[src/rtl/ddr3_init_refresh_seq_if.sv]
// ddr3_init_refresh_seq_if
// Groups the DFI command bus and the refresh handshake between the
// init/refresh sequencer and the controller.
//   master : the sequencer. It drives the dfi_* outputs and bus_own_o,
//            cfg_done_o, ref_req_o and ref_err_o. It samples ref_gnt_i.
//   slave  : the controller or PHY mux. It drives ref_gnt_i and reads
//            everything else.
interface ddr3_init_refresh_seq_if #(
  parameter int ADDR_BITS = 14
);
  logic                 dfi_cke_o;
  logic                 dfi_rst_no;
  logic                 dfi_cs_no;
  logic                 dfi_ras_no;
  logic                 dfi_cas_no;
  logic                 dfi_we_no;
  logic                 dfi_odt_o;
  logic [2:0]           dfi_bank_o;
  logic [ADDR_BITS-1:0] dfi_addr_o;
  logic                 bus_own_o;
  logic                 cfg_done_o;
  logic                 ref_req_o;
  logic                 ref_gnt_i;
  logic                 ref_err_o;

  modport master (
    output dfi_cke_o, dfi_rst_no, dfi_cs_no, dfi_ras_no, dfi_cas_no,
           dfi_we_no, dfi_odt_o, dfi_bank_o, dfi_addr_o,
           bus_own_o, cfg_done_o, ref_req_o, ref_err_o,
    input  ref_gnt_i
  );

  modport slave (
    input  dfi_cke_o, dfi_rst_no, dfi_cs_no, dfi_ras_no, dfi_cas_no,
           dfi_we_no, dfi_odt_o, dfi_bank_o, dfi_addr_o,
           bus_own_o, cfg_done_o, ref_req_o, ref_err_o,
    output ref_gnt_i
  );
endinterface

[src/rtl/ddr3_init_refresh_seq.sv]
// ddr3_init_refresh_seq
// Runs the DDR3 power-up and mode-register sequence on the DFI command bus:
// RESET# low, then CKE low, then tXPR, then MRS2/3/1/0, then ZQCL.
// After that it hands the bus to the controller and schedules periodic
// auto-refresh (PREA then REF) through a req/gnt handshake.
// Ports:
//   clock  : controller/PHY clock
//   reset  : synchronous, active-high
//   io_dfi : DFI command outputs plus the handshake (master side).
//            bus_own_o is high while this block drives the PHY.
//            cfg_done_o is sticky once init completes.
//            ref_req_o means at least one refresh is pending.
//            ref_gnt_i hands the bus over for one refresh.
//            ref_err_o is sticky and means the pending count overflowed.
module ddr3_init_refresh_seq #(
  parameter int                   ADDR_BITS = 14,
  parameter int                   T_RESET   = 20000,
  parameter int                   T_CKE     = 50000,
  parameter int                   T_XPR     = 17,
  parameter int                   T_MRD     = 4,
  parameter int                   T_MOD     = 12,
  parameter int                   T_ZQINIT  = 512,
  parameter int                   T_RP      = 6,
  parameter int                   T_RFC     = 16,
  parameter int                   T_REFI    = 780,
  parameter logic [ADDR_BITS-1:0] MR0       = 14'h0520,
  parameter logic [ADDR_BITS-1:0] MR1       = 14'h0044,
  parameter logic [ADDR_BITS-1:0] MR2       = 14'h0008,
  parameter logic [ADDR_BITS-1:0] MR3       = 14'h0000
) (
  input  logic                    clock,
  input  logic                    reset,
  ddr3_init_refresh_seq_if.master io_dfi
);

  function automatic int maxOf(input int a, input int b);
    return (a > b) ? a : b;
  endfunction

  localparam int MAX_T  = maxOf(maxOf(maxOf(T_RESET, T_CKE), maxOf(T_XPR, T_MRD)),
                                maxOf(maxOf(T_MOD, T_ZQINIT), maxOf(T_RP, T_RFC)));
  localparam int CNT_W  = $clog2(MAX_T + 1);
  localparam int REFI_W = $clog2(T_REFI + 1);

  // {cs_n, ras_n, cas_n, we_n}; DESEL is held until CKE rises
  localparam logic [3:0] CMD_DESEL = 4'b1111;
  localparam logic [3:0] CMD_NOP   = 4'b0111;
  localparam logic [3:0] CMD_MRS   = 4'b0000;
  localparam logic [3:0] CMD_REF   = 4'b0001;
  localparam logic [3:0] CMD_PREA  = 4'b0010;
  localparam logic [3:0] CMD_ZQCL  = 4'b0110;
  localparam logic [ADDR_BITS-1:0] ADDR_A10 = ADDR_BITS'(1 << 10);

  typedef enum logic [3:0] {
    ST_RST_LO, ST_CKE_LO, ST_XPR, ST_MRS2, ST_MRS3, ST_MRS1, ST_MRS0,
    ST_ZQCL, ST_IDLE, ST_PREA, ST_REF
  } state_t;

  state_t               r_state;
  logic [CNT_W-1:0]     r_cnt;
  logic                 r_cke;
  logic                 r_rstN;
  logic [3:0]           r_cmd;
  logic [2:0]           r_bank;
  logic [ADDR_BITS-1:0] r_addr;
  logic                 r_busOwn;
  logic                 r_cfgDone;
  logic [REFI_W-1:0]    r_refiCnt;
  logic [3:0]           r_pending;
  logic                 r_refReq;
  logic                 r_refErr;

  logic       w_tick;
  logic       w_refIssue;
  logic [3:0] w_pendNext;
  logic       w_overflow;

  assign w_tick     = r_cfgDone && (r_refiCnt == '0);
  // The REF command goes out on the edge that leaves PREA
  assign w_refIssue = (r_state == ST_PREA) && (r_cnt == '0);

  // Pending-refresh bookkeeping. A tick and a REF in the same cycle cancel
  // out. The count stops at 8, the JEDEC postponement limit; a ninth tick
  // is flagged as an error instead of being counted.
  always_comb begin
    w_pendNext = r_pending;
    w_overflow = 1'b0;
    if (w_tick && !w_refIssue) begin
      if (r_pending == 4'd8) w_overflow = 1'b1;
      else                   w_pendNext = r_pending + 4'd1;
    end else if (!w_tick && w_refIssue && (r_pending != 4'd0)) begin
      w_pendNext = r_pending - 4'd1;
    end
  end

  // Single FSM with registered outputs. Each transition loads the shared
  // wait counter and drives that state's outputs on the same edge, so a
  // command lasts one cycle and the state then holds NOP until the counter
  // reaches zero.
  always_ff @(posedge clock) begin
    if (reset) begin
      r_state   <= ST_RST_LO;
      r_cnt     <= CNT_W'(T_RESET - 1);
      r_cke     <= 1'b0;
      r_rstN    <= 1'b0;
      r_cmd     <= CMD_DESEL;
      r_bank    <= '0;
      r_addr    <= '0;
      r_busOwn  <= 1'b1;
      r_cfgDone <= 1'b0;
      r_refiCnt <= REFI_W'(T_REFI - 1);
      r_pending <= '0;
      r_refReq  <= 1'b0;
      r_refErr  <= 1'b0;
    end else begin
      if (r_cfgDone) begin
        r_refiCnt <= w_tick ? REFI_W'(T_REFI - 1) : r_refiCnt - REFI_W'(1);
      end
      r_pending <= w_pendNext;
      r_refReq  <= (w_pendNext != 4'd0);
      if (w_overflow) r_refErr <= 1'b1;

      if (r_cke) begin
        r_cmd  <= CMD_NOP;
        r_bank <= '0;
        r_addr <= '0;
      end
      if (r_cnt != '0) r_cnt <= r_cnt - CNT_W'(1);

      case (r_state)
        ST_RST_LO: if (r_cnt == '0) begin
          r_state <= ST_CKE_LO;
          r_rstN  <= 1'b1;
          r_cnt   <= CNT_W'(T_CKE - 1);
        end
        ST_CKE_LO: if (r_cnt == '0) begin
          r_state <= ST_XPR;
          r_cke   <= 1'b1;
          r_cmd   <= CMD_NOP;
          r_cnt   <= CNT_W'(T_XPR - 1);
        end
        ST_XPR: if (r_cnt == '0) begin
          r_state <= ST_MRS2;
          r_cmd   <= CMD_MRS;
          r_bank  <= 3'd2;
          r_addr  <= MR2;
          r_cnt   <= CNT_W'(T_MRD - 1);
        end
        ST_MRS2: if (r_cnt == '0) begin
          r_state <= ST_MRS3;
          r_cmd   <= CMD_MRS;
          r_bank  <= 3'd3;
          r_addr  <= MR3;
          r_cnt   <= CNT_W'(T_MRD - 1);
        end
        ST_MRS3: if (r_cnt == '0) begin
          r_state <= ST_MRS1;
          r_cmd   <= CMD_MRS;
          r_bank  <= 3'd1;
          r_addr  <= MR1;
          r_cnt   <= CNT_W'(T_MRD - 1);
        end
        ST_MRS1: if (r_cnt == '0) begin
          r_state <= ST_MRS0;
          r_cmd   <= CMD_MRS;
          r_bank  <= 3'd0;
          r_addr  <= MR0;
          r_cnt   <= CNT_W'(T_MOD - 1);
        end
        ST_MRS0: if (r_cnt == '0) begin
          r_state <= ST_ZQCL;
          r_cmd   <= CMD_ZQCL;
          r_addr  <= ADDR_A10;
          r_cnt   <= CNT_W'(T_ZQINIT - 1);
        end
        ST_ZQCL: if (r_cnt == '0) begin
          r_state   <= ST_IDLE;
          r_cfgDone <= 1'b1;
          r_busOwn  <= 1'b0;
        end
        ST_IDLE: if (r_refReq && io_dfi.ref_gnt_i) begin
          r_state  <= ST_PREA;
          r_busOwn <= 1'b1;
          r_cmd    <= CMD_PREA;
          r_addr   <= ADDR_A10;
          r_cnt    <= CNT_W'(T_RP - 1);
        end
        ST_PREA: if (r_cnt == '0) begin
          r_state <= ST_REF;
          r_cmd   <= CMD_REF;
          r_cnt   <= CNT_W'(T_RFC - 1);
        end
        ST_REF: if (r_cnt == '0) begin
          r_state  <= ST_IDLE;
          r_busOwn <= 1'b0;
        end
        default: r_state <= ST_RST_LO;
      endcase
    end
  end

  assign io_dfi.dfi_cke_o  = r_cke;
  assign io_dfi.dfi_rst_no = r_rstN;
  assign io_dfi.dfi_cs_no  = r_cmd[3];
  assign io_dfi.dfi_ras_no = r_cmd[2];
  assign io_dfi.dfi_cas_no = r_cmd[1];
  assign io_dfi.dfi_we_no  = r_cmd[0];
  assign io_dfi.dfi_odt_o  = 1'b0;
  assign io_dfi.dfi_bank_o = r_bank;
  assign io_dfi.dfi_addr_o = r_addr;
  assign io_dfi.bus_own_o  = r_busOwn;
  assign io_dfi.cfg_done_o = r_cfgDone;
  assign io_dfi.ref_req_o  = r_refReq;
  assign io_dfi.ref_err_o  = r_refErr;

endmodule
[src/flat_wrapper.sv]
// flat-port wrapper written by rule: the top's interface ports become plain ports
module ddr3_init_refresh_seq_flat 
#(
  parameter int                   ADDR_BITS = 14,
  parameter int                   T_RESET   = 20000,
  parameter int                   T_CKE     = 50000,
  parameter int                   T_XPR     = 17,
  parameter int                   T_MRD     = 4,
  parameter int                   T_MOD     = 12,
  parameter int                   T_ZQINIT  = 512,
  parameter int                   T_RP      = 6,
  parameter int                   T_RFC     = 16,
  parameter int                   T_REFI    = 780,
  parameter logic [ADDR_BITS-1:0] MR0       = 14'h0520,
  parameter logic [ADDR_BITS-1:0] MR1       = 14'h0044,
  parameter logic [ADDR_BITS-1:0] MR2       = 14'h0008,
  parameter logic [ADDR_BITS-1:0] MR3       = 14'h0000
)
  (clock, reset, io_dfi_dfi_cke_o, io_dfi_dfi_rst_no, io_dfi_dfi_cs_no, io_dfi_dfi_ras_no, io_dfi_dfi_cas_no, io_dfi_dfi_we_no, io_dfi_dfi_odt_o, io_dfi_dfi_bank_o, io_dfi_dfi_addr_o, io_dfi_bus_own_o, io_dfi_cfg_done_o, io_dfi_ref_req_o, io_dfi_ref_err_o, io_dfi_ref_gnt_i);
  ddr3_init_refresh_seq_if #(.ADDR_BITS(ADDR_BITS)) io_dfi_i ();
  input  logic clock;
  input  logic reset;
  output wire logic [$bits(io_dfi_i.dfi_cke_o)-1:0] io_dfi_dfi_cke_o;
  output wire logic [$bits(io_dfi_i.dfi_rst_no)-1:0] io_dfi_dfi_rst_no;
  output wire logic [$bits(io_dfi_i.dfi_cs_no)-1:0] io_dfi_dfi_cs_no;
  output wire logic [$bits(io_dfi_i.dfi_ras_no)-1:0] io_dfi_dfi_ras_no;
  output wire logic [$bits(io_dfi_i.dfi_cas_no)-1:0] io_dfi_dfi_cas_no;
  output wire logic [$bits(io_dfi_i.dfi_we_no)-1:0] io_dfi_dfi_we_no;
  output wire logic [$bits(io_dfi_i.dfi_odt_o)-1:0] io_dfi_dfi_odt_o;
  output wire logic [$bits(io_dfi_i.dfi_bank_o)-1:0] io_dfi_dfi_bank_o;
  output wire logic [$bits(io_dfi_i.dfi_addr_o)-1:0] io_dfi_dfi_addr_o;
  output wire logic [$bits(io_dfi_i.bus_own_o)-1:0] io_dfi_bus_own_o;
  output wire logic [$bits(io_dfi_i.cfg_done_o)-1:0] io_dfi_cfg_done_o;
  output wire logic [$bits(io_dfi_i.ref_req_o)-1:0] io_dfi_ref_req_o;
  output wire logic [$bits(io_dfi_i.ref_err_o)-1:0] io_dfi_ref_err_o;
  input wire logic [$bits(io_dfi_i.ref_gnt_i)-1:0] io_dfi_ref_gnt_i;
  assign io_dfi_dfi_cke_o = io_dfi_i.dfi_cke_o;
  assign io_dfi_dfi_rst_no = io_dfi_i.dfi_rst_no;
  assign io_dfi_dfi_cs_no = io_dfi_i.dfi_cs_no;
  assign io_dfi_dfi_ras_no = io_dfi_i.dfi_ras_no;
  assign io_dfi_dfi_cas_no = io_dfi_i.dfi_cas_no;
  assign io_dfi_dfi_we_no = io_dfi_i.dfi_we_no;
  assign io_dfi_dfi_odt_o = io_dfi_i.dfi_odt_o;
  assign io_dfi_dfi_bank_o = io_dfi_i.dfi_bank_o;
  assign io_dfi_dfi_addr_o = io_dfi_i.dfi_addr_o;
  assign io_dfi_bus_own_o = io_dfi_i.bus_own_o;
  assign io_dfi_cfg_done_o = io_dfi_i.cfg_done_o;
  assign io_dfi_ref_req_o = io_dfi_i.ref_req_o;
  assign io_dfi_ref_err_o = io_dfi_i.ref_err_o;
  assign io_dfi_i.ref_gnt_i = io_dfi_ref_gnt_i;
  ddr3_init_refresh_seq #(.ADDR_BITS(ADDR_BITS), .T_RESET(T_RESET), .T_CKE(T_CKE), .T_XPR(T_XPR), .T_MRD(T_MRD), .T_MOD(T_MOD), .T_ZQINIT(T_ZQINIT), .T_RP(T_RP), .T_RFC(T_RFC), .T_REFI(T_REFI), .MR0(MR0), .MR1(MR1), .MR2(MR2), .MR3(MR3)) u_core (.clock(clock), .reset(reset), .io_dfi(io_dfi_i));
endmodule
[config.mk]
export PLATFORM = asap7
export DESIGN_NAME = ddr3_init_refresh_seq_flat
export DESIGN_NICKNAME = d
export VERILOG_FILES = /design/src/rtl/ddr3_init_refresh_seq_if.sv /design/src/rtl/ddr3_init_refresh_seq.sv /design/src/flat_wrapper.sv
export SDC_FILE = /design/constraint.sdc
export NUM_CORES = 1
export LEC_CHECK = 0
export BUFFER_PORTS_ARGS = -buffer_cell BUFx4_ASAP7_75t_R
export CAP_MARGIN = 20
export CORE_AREA = 1.2 1.2 14.3 14.5
export CORNER = BC
export DETAILED_ROUTE_END_ITERATION = 7
export DIE_AREA = 0 0 15.5 15.7
export SLEW_MARGIN = 20
export SYNTH_ARGS = -nofsm -noshare
export SYNTH_HDL_FRONTEND = slang
export SYNTH_SLANG_ARGS = --single-unit
[constraint.sdc]
# times in ps, capacitances in fF
create_clock -name clock -period 193 [get_ports clock]
set_input_delay 38.6 -clock clock [delete_from_list [all_inputs] [get_ports clock]]
set_output_delay 38.6 -clock clock [all_outputs]
set_load 3 [all_outputs]
After elaboration in Yosys (flattened, before gate mapping)

Cells that the tools add are included.

Output and inout port bits: 28
Logic and storage cells: 111
Flip-flop bits (word level): 61

Equality and inequality tests: 21
Add/sub/neg operators: 4
Muxes and demuxes: 50
Reductions and logical operators: 23

Operators with widths:

| cell                                                                     | number |
|---|---|
| 16-bit two-way mux                                                       | 8 |
| 16-bit case mux with 7 select lines                                      | 1 |
| 14-bit two-way mux                                                       | 7 |
| 14-bit case mux with 6 select lines                                      | 1 |
| 4-bit two-way mux                                                        | 19 |
| 4-bit case mux with 10 select lines                                      | 1 |
| 4-bit case mux with 5 select lines                                       | 1 |
| 2-bit by 1-bit inequality test with 1-bit output (second input constant) | 9 |
| 4-bit by 3-bit == test with 1-bit output (second input constant)         | 4 |
| 4-bit == test (second input constant)                                    | 4 |
| 16-bit zero test                                                         | 1 |
| 16-bit nonzero test                                                      | 1 |
| 16-bit by 1-bit subtractor with 16-bit output (second input constant)    | 1 |
| 3-bit two-way mux                                                        | 5 |
| 3-bit case mux with 4 select lines                                       | 1 |
| 10-bit zero test                                                         | 1 |
| 10-bit two-way mux                                                       | 1 |
| 10-bit AND reduction                                                     | 1 |
| 10-bit by 1-bit subtractor with 10-bit output (second input constant)    | 1 |
| 4-bit by 2-bit == test with 1-bit output (second input constant)         | 2 |
| 4-bit nonzero test                                                       | 2 |
| 1-bit logical AND                                                        | 6 |
| 2-bit AND reduction                                                      | 3 |
| 4-bit by 1-bit adder with 4-bit output (second input constant)           | 1 |
| 12 further kinds                                                         | 16 |

Depth between registers and ports, before layout

Gate-level depths: netlist of the first run.

Word-level depth: 8
Depth in mapped cells: 7
Depth with buffers taken out: 6

Least setup slack after synthesis of the first run

OpenSTA, ideal clock, no wires.

Path type: register -> register
Start point: reg u_core.r_cnt[0]
End point: reg u_core.r_state[2]
Clock period less this slack: 216.9 ps
Setup slack: -23.9 ps
Data required time: 177.6 ps
Cell stages (with the launch flop): 7
Path buffers: 1
Setup time: 15.4 ps
Arrival: 201.5 ps
Path through: DFFHQNx1 AND4x2 AND5x2 BUFx3 OA21x2 AND5x1 AO221x1

Word-level cells in the longest chain between the ends: 3

RTL lines:

| item                                                                                                       | RTL line                     | RTL |
|---|---|---|
| from (decl)                                                                                                | ddr3_init_refresh_seq.sv:60  | `logic [CNT_W-1:0] r_cnt;` |
| from (signal assigned)                                                                                     | ddr3_init_refresh_seq.sv:103 | `r_cnt <= CNT_W'(T_RESET - 1);` |
| from (signal assigned)                                                                                     | ddr3_init_refresh_seq.sv:128 | `if (r_cnt != '0) r_cnt <= r_cnt - CNT_W'(1);` |
| from (signal assigned)                                                                                     | ddr3_init_refresh_seq.sv:134 | `r_cnt <= CNT_W'(T_CKE - 1);` |
| 16-bit zero test (*)                                                                                       | n/a                          |  |
| 2-bit inequality test (no line) / 2-bit by 1-bit inequality test with 1-bit output (equally long branches) | n/a                          |  |
| 10-bit AND reduction (no line) (*)                                                                         | n/a                          |  |
| to (signal assigned)                                                                                       | ddr3_init_refresh_seq.sv:132 | `r_state <= ST_CKE_LO;` |
| to (signal assigned)                                                                                       | ddr3_init_refresh_seq.sv:137 | `r_state <= ST_XPR;` |
| to (signal assigned)                                                                                       | ddr3_init_refresh_seq.sv:143 | `r_state <= ST_MRS2;` |
| to (decl)                                                                                                  | ddr3_init_refresh_seq.sv:59  | `state_t r_state;` |

Mark *: on every way between the ends. The rest lies on a longest branch, timed or not.
A chain may end at the register's enable or synchronous reset.

Worst setup path after layout of the first run

Start point: reg u_core.r_cnt[15]
End point: reg u_core.r_refReq (netlist: u_core.io_dfi.ref_req_o)

Word-level cells in the longest chain between the ends: 7

RTL lines:

| item                            | RTL line                     | RTL |
|---|---|---|
| 16-bit zero test (*)            | ddr3_init_refresh_seq.sv:80  | `assign w_refIssue = (r_state == ST_PREA) && (r_cnt == '0);` |
| 1-bit logical AND (*)           | ddr3_init_refresh_seq.sv:80  |  |
| 1-bit logical AND (2 in series) | ddr3_init_refresh_seq.sv:91  | `end else if (!w_tick && w_refIssue && (r_pending != 4'd0)) begin` |
| 4-bit two-way mux               | ddr3_init_refresh_seq.sv:91  |  |
| 4-bit two-way mux (*)           | ddr3_init_refresh_seq.sv:88  | `if (w_tick && !w_refIssue) begin` |
| 4-bit nonzero test (*)          | ddr3_init_refresh_seq.sv:120 | `r_refReq <= (w_pendNext != 4'd0);` |
| to (signal assigned)            | ddr3_init_refresh_seq.sv:120 |  |
| to (decl)                       | ddr3_init_refresh_seq.sv:70  | `logic r_refReq;` |

Marks and branches as above.

==> run_results.csv, run 1 <==
group,metric,value,unit
outcome,status,"finished, violations left",
outcome,violations,"setup timing",
layout,final_common_cell,"BUFx3",
floorplanning,core-area,169,um2
power,ir_drop,0.00454,V
power,power_leakage,0.0529,uW
detailed_routing,firstDrtPassIters,4,
cts,ctsHtreeMaxLevel,3,
synth,synth_cells,406,
placement,port_buffers,29,
layout,nets,519,
synth,async_flop_share,0,%
cts,clock_path_buffers,2,
synth,synth_seq_area_share,35.4,%
cts,clock-sinks,61,
placement,dp_hpwl,869,um
sta,grt_setup_unrepaired,"yes",
floorplanning,rows,48,
min_path,hold_path_class,"input pin to flip-flop",
floorplanning,io_pins,31,
detailed_routing,via_count,3993,
detailed_routing,m4_length,86,um
cts,path_clk_slew,17,ps
synth,ys.flop_type,"DFFHQNx1",
sta,tightest_slew,38.3,ps
grt,grt.total_usage,5.83,%
sta,min_period,207,ps
sta,hold_viol,0,
synth,yosysTopAreaCell,"DFFHQNx1",
sta,max_freq,4840,MHz
synth,synth-seq-cells,61,
floorplanning,die_w,15.5,um
detailed_routing,dr_wl_m3,565,um
setup_path,crit_required,229,ps
synth,netlist_top_cells_area,"DFFHQNx1 35%, AO21x1 6.3%, AND3x1 5.4%",
layout,drive_gt1_share,47.0,%
placement,routabilityCongestion,0.592,
placement,placed_area,61.7,um2
detailed_routing,wire_per_inst,1.85,um
synth,yosysTopAreaCellShare,35.4,%
sta,setup_slack,-13.8,ps
detailed_routing,drt-total-wl,1.14,mm
grt,grt_max_degree,25,
detailed_routing,drt_iter0_drc,88,
setup_path,rrSetupSlack,-14,ps
synth,syn-num-nets,409,
synth,syn-cell-area,50.2,um2
cts,clk_latency,47,ps
setup_path,cp_max_fo,6,
grt,grt_pass1_vias,3651,
sta,finalSetupViolCount,42,
sta,slew_headroom,88.0,%
setup_path,worstPathArrival,243,ps
grt,grt_pass1_wl,1.82,mm
layout,syn2layout_area_growth,32.4,%
synth,ys_warn_count,1,
floorplanning,start_util,29.8,%
setup_path,critPathCaptureType,"flip-flop",
floorplanning,dieArea,243,um2
cts,ctsHoldBuffers,0,
grt,overflow,0,
sta,fin_crit_sh,107,%
run,max_cap_violations,0,
cts,cts_tree,"built",
synth,syn_avg_cell_area,0.124,um2
detailed_routing,ant_nets,0,
detailed_routing,wl_m2,456,um
placement,pre_cts_ws,-16.2,ps
sta,fin_skew,2.93,ps
synth,synth.distinct_cells,36,
setup_path,critPathLaunchType,"flip-flop",
cts,root_buffer,"BUFx4",
setup_path,path_class,"flip-flop to flip-flop",
floorplanning,die_h,15.7,um
layout,n_antenna_cell,0,
detailed_routing,drc,0,
cts,cts_made_buffers,9,
layout,final_cell_area,66.5,um2
detailed_routing,vias_per_cell,6.47,
layout,layout_common_cells,"77 x BUFx3, 60 x DFFHQNx1, 41 x INVx1, 38 x BUFx4, 35 x AO21x1",
sta,slew_violations,0,
power,power_density,16900,nW/um2
## power breakdown
part	leakage [uW]	total [uW]	internal, uW	switching [uW]
Sequential	0.00938	490	485	5.04
Clock	0.00210	506	309	197
Combinational	0.0414	124	62.1	61.5
## final timing paths
path                           startpoint                       to  cells after the start
setup / recovery         u_core.r_cnt[15]  u_core.io_dfi.ref_req_o                      8
hold / removal                      reset  u_core.io_dfi.ref_err_o                      3
setup reg to reg         u_core.r_cnt[15]  u_core.io_dfi.ref_req_o                      8
hold reg to reg   u_core.io_dfi.ref_err_o  u_core.io_dfi.ref_err_o                      1
## state kept, by name, summed over array words and instances, names as in the netlist
| name | count |
|---|---|
| u_core.io_dfi.bus_own_o | 1 |
| u_core.r_state | 4 |
| u_core.io_dfi.dfi_addr_o | 14 |
| u_core.r_refiCnt | 10 |
| u_core.io_dfi.dfi_bank_o | 3 |
| u_core.io_dfi.cfg_done_o | 1 |
| u_core.io_dfi.dfi_cke_o | 1 |
| u_core.io_dfi.dfi_rst_no | 1 |
| u_core.r_pending | 4 |
| u_core.r_cnt | 16 |
| u_core.io_dfi.ref_err_o | 1 |
| u_core.r_cmd | 4 |
| u_core.io_dfi.ref_req_o | 1 |
## metrics by stage
stage          power [uW]  util, %  setup TNS [ps]  cells  hold WS, ps
2_1_floorplan         594        -            -390    406         35.3
3_3_place_gp          629     36.6            -418    584         36.5
3_5_place_dp          629     36.6            -432    584         36.5
4_1_cts              1130     38.8            -148    609         21.1
5_1_grt              1150     39.4            -549    617         20.4
6_report             1120     39.4            -343    617         21.9
## metal layers
| metal | share of wire (%) | vias to the layer above | track usage, % |
|---|---|---|---|
| M7 | 0 | - | 0 |
| M6 | 0 | 0 | 0 |
| M5 | 2.8 | 0 | 1.52 |
| M4 | 7.5 | 42 | 1.90 |
| M3 | 50 | 192 | 11.8 |
| M2 | 40 | 2149 | 12.9 |
| M1 | - | 1610 | - |
## worst max-delay path, stage by stage (launching register included)
cell      delay, ps
DFFHQNx1         41
BUFx3            16
AND4x1           20
AND4x1           28
BUFx6f           18
NAND2x2          11
AND3x4           25
AO32x1           23
AOI211x1         11
## layout make-up
class | instances | area [um2]
clock inverter | 2 | 0.190
multi-input combinational | 278 | 29.5
tie | 1 | 0.0437
inverter | 43 | 1.91
clock buffer | 14 | 2.22
timing repair buffer | 122 | 12.0
tap | 96 | 2.80
fill | 805 | 102
sequential | 61 | 17.8
## synth_stat cells (9+ instances only)
master and count:
BUFx2 20, INVx1 42, OA211x2 9, NAND2x1 20, OR3x1 20, AO21x1 36, AND3x1 31, AND4x1 14
DFFHQNx1 61, AND2x2 30, NOR2x1 25, XNOR2x2 10, OA21x2 24
## timing repair
item	in CTS	in global routing
cloned	2	0
pin swaps	25	16
resized for setup	16	7
endpoints found under the setup margin	44	47
setup buffers	7	8
## cells by family after synthesis
family | Yosys count | share of synthesized area, %
buffers and inverters | 66 | 7.32
and+or+nand+nor | 162 | 30.0
AOI/OAI and AO/OA | 98 | 21.4
xor gates and xnor gates | 18 | 5.75
other | 1 | 0.0871
DFF | 61 | 35.4
Note: power is estimated with default switching activity, not from simulation.
==> run 2: changes to the inputs <==
Settings changed: REMOVE_ABC_BUFFERS from default to 1.
==> run 2 against run 1 <==
Effect of this change:
- clock power is 23% lower
- sequential power hardly changed
- global-route usage is 0.13 points lower
- largest power group is now registers
- sequential cell count stayed put
- power is 11% lower
- via count is 0.63% higher
- non-clock buffer count stayed put
- maximum frequency is 0.82% higher
- highest routed layer unchanged
- register-to-register slack better by 2 ps
- sequential share of layout area is 0.24 points higher
- clock-buffer cell count is 1 lower
- critical path depth is 1 lower
- the run still ends with setup timing unresolved
==> run_results.csv, run 2 (synthesis results as in run 1) <==
group,metric,value,unit
cts,root_buffer,"BUFx4",
sta,tightest_slew,58.2,ps
setup_path,critPathCaptureType,"flip-flop",
sta,slew_violations,0,
power,power.internal,749,uW
setup_path,cp-endpoint,"u_core.r_cnt[12]",
cts,ctsHtreeMaxLevel,3,
layout,syn2layout_area_growth,31.2,%
setup_path,path_class,"flip-flop to flip-flop",
setup_path,reg2regPathDepth,7,
cts,cts_tree,"built",
floorplanning,io_pins,31,
outcome,status,"finished, violations left",
sta,slew_headroom,81.8,%
detailed_routing,drt-total-wl,1.12,mm
setup_path,rrSetupSlack,-12,ps
layout,multi_input_area,29.6,um2
setup_path,cpMaxStageDelayCell,"DFFHQNx1",
setup_path,critical_path.cell_chain,"AND4x2 -> AND5x2 -> BUFx6f -> NOR2x1 -> OR4x1 -> AND3x1 -> AND2x2",
sta,hold_viol,0,
detailed_routing,wl_m2,457,um
layout,regArea,17.8,um2
floorplanning,die_w,15.5,um
power,power_switching,248,uW
sta,max_freq,4880,MHz
cts,clock_path_buffers,2,
min_path,hold_path_class,"input pin to flip-flop",
detailed_routing,dr_wl_m3,551,um
sta,fin_crit_sh,106,%
setup_path,cp-startpoint,"u_core.r_cnt[2]",
power,combPwrFrac,11.8,%
detailed_routing,drc,0,
setup_path,reg2reg_to,"u_core.r_cnt[12]",
grt,grt.total_usage,5.70,%
detailed_routing,drt_iter0_drc,99,
placement,dp_hpwl,829,um
setup_path,crit_required,236,ps
layout,utilization,39.0,%
cts,clk_latency,47,ps
cts,clock-sinks,61,
sta,finalSetupTns,-200,ps
detailed_routing,firstDrtPassIters,2,
placement,dp_cells,580,
power,ir_drop,0.00331,V
detailed_routing,wire_per_inst,1.81,um
detailed_routing,ant_nets,0,
layout,regMostFlops,"u_core.r_cnt",
floorplanning,dieArea,243,um2
layout,final_common_cell,"BUFx3",
detailed_routing,via_count,4018,
layout,n_antenna_cell,0,
cts,cts_made_buffers,9,
setup_path,max_stage_delay,41,ps
cts,path_clk_slew,16,ps
power,power_density,15100,nW/um2
layout,largest_reg_flops,16,
grt,overflow,0,
floorplanning,rows,48,
detailed_routing,vias_per_cell,6.52,
setup_path,critPathLaunchType,"flip-flop",
detailed_routing,m4_length,74,um
setup_path,worstPathArrival,248,ps
run,max_cap_violations,0,
sta,fin_skew,2.56,ps
layout,drive_gt1_share,46.9,%
floorplanning,core-area,169,um2
outcome,violations,"setup timing",
grt,grt_pass1_vias,3744,
sta,setup_slack,-12.1,ps
placement,routabilityCongestion,0.546,
setup_path,worstReg2RegStart,"u_core.r_cnt[2]",
sta,grt_setup_unrepaired,"yes",
setup_path,cp_max_fo,7,
floorplanning,start_util,29.8,%
placement,port_buffers,29,
grt,grt_max_degree,20,
layout,fillers,804,
power,power.share.sequential,49.3,%
floorplanning,die_h,15.7,um
layout,layout_common_cells,"77 x BUFx3, 60 x DFFHQNx1, 42 x INVx1, 38 x BUFx4, 34 x AO21x1",
power,pwr-share-clk,38.9,%
power,switching_share,24.9,%
sta,finalSetupViolCount,35,
power,power_leakage,0.0523,uW
grt,grt_pass1_wl,1.79,mm
sta,min_period,205,ps
layout,fin_cells,616,
layout,nets,519,
cts,ctsHoldBuffers,0,
==> run 2: changes by cell type in the layout (fill, tap and decap cells not counted), sizes merged <==
cell / delta
BUF: -1
==> run 2: per-layer routing <==
layer | vias to the layer above | track usage (%) | share of wire, %
M4 | 33 | 1.93 | 6.6
M7 | - | 0 | 0
M6 | 0 | 0 | 0
M5 | 0 | 1.26 | 2.8
M1 | 1608 | - | -
M2 | 2211 | 12.8 | 41
M3 | 166 | 11.5 | 49
==> run 2: final cells by class <==
cell class,count,area share (%)
tie,1,0.0664
timing repair buffer,122,18.2
sequential,61,27.0
clock inverter,2,0.266
tap,96,4.25
clock buffer,13,2.39
multi-input combinational,278,44.9
inverter,43,2.88
==> run 2: timing repair <==
action | CTS | global route
setup buffers | 16 | 5
gates cloned | 0 | 1
gates resized for setup | 15 | 15
endpoints found under the hold margin | 0 | 0
pin swaps | 25 | 26
endpoints found under the setup margin | 38 | 42
==> run 2: power groups by stage <==
stage / registers [uW] / logic, uW / clock network [uW]
floorplan: 514 / 72.1 / 0
global placement: 509 / 113 / 0
detailed placement: 509 / 113 / 0
CTS: 491 / 115 / 393
global route: 491 / 122 / 406
finish: 491 / 118 / 388
==> run 2: worst min path at each step <==
stage                                 start                          end  slack, ps  cells after the start
CTS                                   reset  u_core.io_dfi.dfi_bank_o[1]          5                      2
detailed placement  u_core.io_dfi.ref_err_o      u_core.io_dfi.ref_err_o         37                      1
global placement    u_core.io_dfi.ref_err_o      u_core.io_dfi.ref_err_o         37                      1
finish                                reset  u_core.io_dfi.dfi_bank_o[1]          7                      2
floorplan                             reset      u_core.io_dfi.ref_err_o         33                      1
global route                          reset  u_core.io_dfi.dfi_bank_o[1]          4                      2
==> run 2: metrics by stage <==
stage / hold slack (ps) / setup WS, ps / cell area (um2) / total power, uW
2_1_floorplan: 33.3 / -47.1 / 48.4 / 586
3_3_place_gp: 36.7 / -21.1 / 60.8 / 621
3_5_place_dp: 36.7 / -24.8 / 60.8 / 622
4_1_cts: 5.04 / -8.62 / 64.6 / 999
5_1_grt: 4.38 / -14.9 / 65.9 / 1020
6_report: 6.78 / -12.1 / 65.9 / 997
==> run 2: worst max-delay path: cells and delay by family (launching register included) <==
kind / cells / cell delay (ps)
DFF: 1 / 41
buffers and inverters: 1 / 18
and+or+nand+nor: 6 / 141
==> run 3: changes to the inputs <==
Settings changed: CORE_AREA 1.2 1.2 14.3 14.5 to 1.2 1.2 11.4 11.6, DIE_AREA 0 0 15.5 15.7 to 0 0 12.6 12.8, PLACE_DENSITY from default to 0.71.
==> run 3 against run 2 <==
Effect of this change:
- highest routed layer unchanged
- power up 9.0%
- sequential share of layout area up 0.45 points
- critical path type unchanged
- non-clock buffer count down 1
- the run still ends with setup timing unresolved
- register-to-register slack improved by 3 ps
- critical endpoint is now u_core.r_cnt[6]
==> run_results.csv, run 3 (synthesis results as in run 1) <==
group,metric,value,unit
outcome,status,"finished, violations left",
outcome,violations,"setup timing",
cts,ctsHtreeMaxLevel,3,
detailed_routing,firstDrtPassIters,4,
min_path,whs_endpoint,"u_core.r_pending[1]",
grt,grt.total_usage,8.14,%
sta,min_period,202,ps
cts,path_clk_slew,25,ps
grt,grt_pass1_wl,1.74,mm
sta,fin_crit_sh,105,%
layout,nets,518,
cts,cts_tree,"built",
grt,overflow,0,
floorplanning,die_h,12.8,um
setup_path,reg2regPathDepth,8,
setup_path,worstPathArrival,246,ps
run,max_cap_violations,0,
placement,dp_hpwl,822,um
detailed_routing,drt_iter0_drc,64,
layout,drive_gt1_share,46.1,%
detailed_routing,drc,0,
min_path,hold_path_class,"input pin to flip-flop",
layout,n_antenna_cell,0,
setup_path,crit_required,236,ps
floorplanning,rows,37,
detailed_routing,vias_per_cell,6.66,
floorplanning,die_w,12.6,um
grt,grt_busiest_layer,"M2",
grt,grt_pass1_vias,3764,
placement,routabilityCongestion,0.576,
sta,fin_skew,4.32,ps
detailed_routing,ant_nets,0,
grt,grt_max_degree,25,
min_path,worstHoldStart,"reset",
sta,max_freq,4940,MHz
setup_path,critPathLaunchType,"flip-flop",
placement,port_buffers,29,
sta,hold_viol,0,
cts,clk_latency,46,ps
setup_path,critPathCaptureType,"flip-flop",
power,ir_drop,0.00872,V
layout,largest_reg_flops,16,
sta,slew_headroom,80.4,%
cts,clock-sinks,61,
setup_path,reg2reg_to,"u_core.r_cnt[6]",
floorplanning,start_util,49.5,%
cts,clock_path_buffers,2,
grt,grt_use_m3,16.0,%
setup_path,cp_max_fo,13,
floorplanning,core-area,101,um2
sta,setup_slack,-9.49,ps
layout,layout_common_cells,"82 x BUFx3, 58 x DFFHQNx1, 42 x INVx1, 34 x AO21x1, 30 x AND3x1",
sta,finalSetupViolCount,25,
power,power_leakage,0.0521,uW
cts,root_buffer,"BUFx2",
sta,slew_violations,0,
detailed_routing,drt-total-wl,1.07,mm
setup_path,path_class,"flip-flop to flip-flop",
power,total_power,1090,uW
setup_path,worstReg2RegStart,"u_core.r_cnt[7]",
setup_path,cp-startpoint,"u_core.r_cnt[7]",
floorplanning,io_pins,31,
floorplanning,dieArea,161,um2
detailed_routing,wire_per_inst,1.81,um
setup_path,rrSetupSlack,-9,ps
detailed_routing,via_count,3940,
power,power_density,16800,nW/um2
cts,ctsHoldBuffers,0,
layout,regMostFlops,"u_core.r_cnt",
sta,tightest_slew,62.7,ps
grt,grtUsagem4,2.49,%
layout,final_common_cell,"BUFx3",
layout,syn2layout_area_growth,29.2,%
grt,m2_usage,19.1,%
sta,holdWs,28.2,ps
min_path,hold_path_depth,3,
sta,grt_setup_unrepaired,"yes",
cts,cts_made_buffers,9,
[run 3: metrics by stage]
step	worst slack (ps)	TNS, ps	cell area (um2)	instances	util [%]
6_report	-9.49	-110	64.9	592	64.0
5_1_grt	-14.5	-266	64.9	592	64.0
4_1_cts	-9.21	-108	64.1	589	63.2
3_5_place_dp	-11.4	-196	61.4	571	60.6
3_3_place_gp	-11.2	-174	61.4	571	60.6
2_1_floorplan	-47.1	-1545	48.4	383	-
[run 3: critical path: stages (launching register included)]
cell and delay (ps):
DFFHQNx1 43, AND4x1 30, AND5x2 33, BUFx6f 18
BUFx6f 15, AND3x1 19, OAI21x1 9, AO21x1 16
AND2x2 13
[run 3: per-layer routing]
| metal | vias to the layer above | wire, um | part of all wire (%) |
|---|---|---|---|
| M1 | 1606 | - | - |
| M2 | 2104 | 432 | 40 |
| M3 | 197 | 517 | 48 |
| M4 | 33 | 94 | 8.8 |
| M5 | 0 | 25 | 2.3 |
| M6 | 0 | 0 | 0 |
| M7 | - | 0 | 0 |
[run 3: power breakdown]
group,switching [uW],leakage [uW],internal (uW)
Clock,176,0.00199,303
Sequential,6.02,0.00947,484
Combinational,58.6,0.0406,59.3
[run 3: layout make-up]
cell class              instances  area [um2]
flip-flops and latches         61        17.8
tie cells                       1      0.0437
fillers                       521        36.5
multi-input cells             278        29.1
clock buffers                  14        2.23
repair buffers                121        11.6
inverters                      43        1.90
well taps                      74        2.16
[run 3: how the worst max path moves through the flow]
stage / slack [ps] / end
5_1_grt: -14 / u_core.r_cnt[6]
4_1_cts: -9 / u_core.r_cnt[13]
2_1_floorplan: -47 / u_core.io_dfi.dfi_addr_o[2]
3_5_place_dp: -11 / u_core.r_cnt[12]
3_3_place_gp: -11 / u_core.r_pending[2]
6_report: -9 / u_core.r_cnt[6]
[run 3: repair_timing]
| item | in CTS | in global routing |
|---|---|---|
| gates cloned | 0 | 1 |
| endpoints found under the setup margin | 25 | 47 |
| setup buffers | 4 | 2 |
| gates resized for setup | 5 | 10 |
| pin swaps | 13 | 17 |
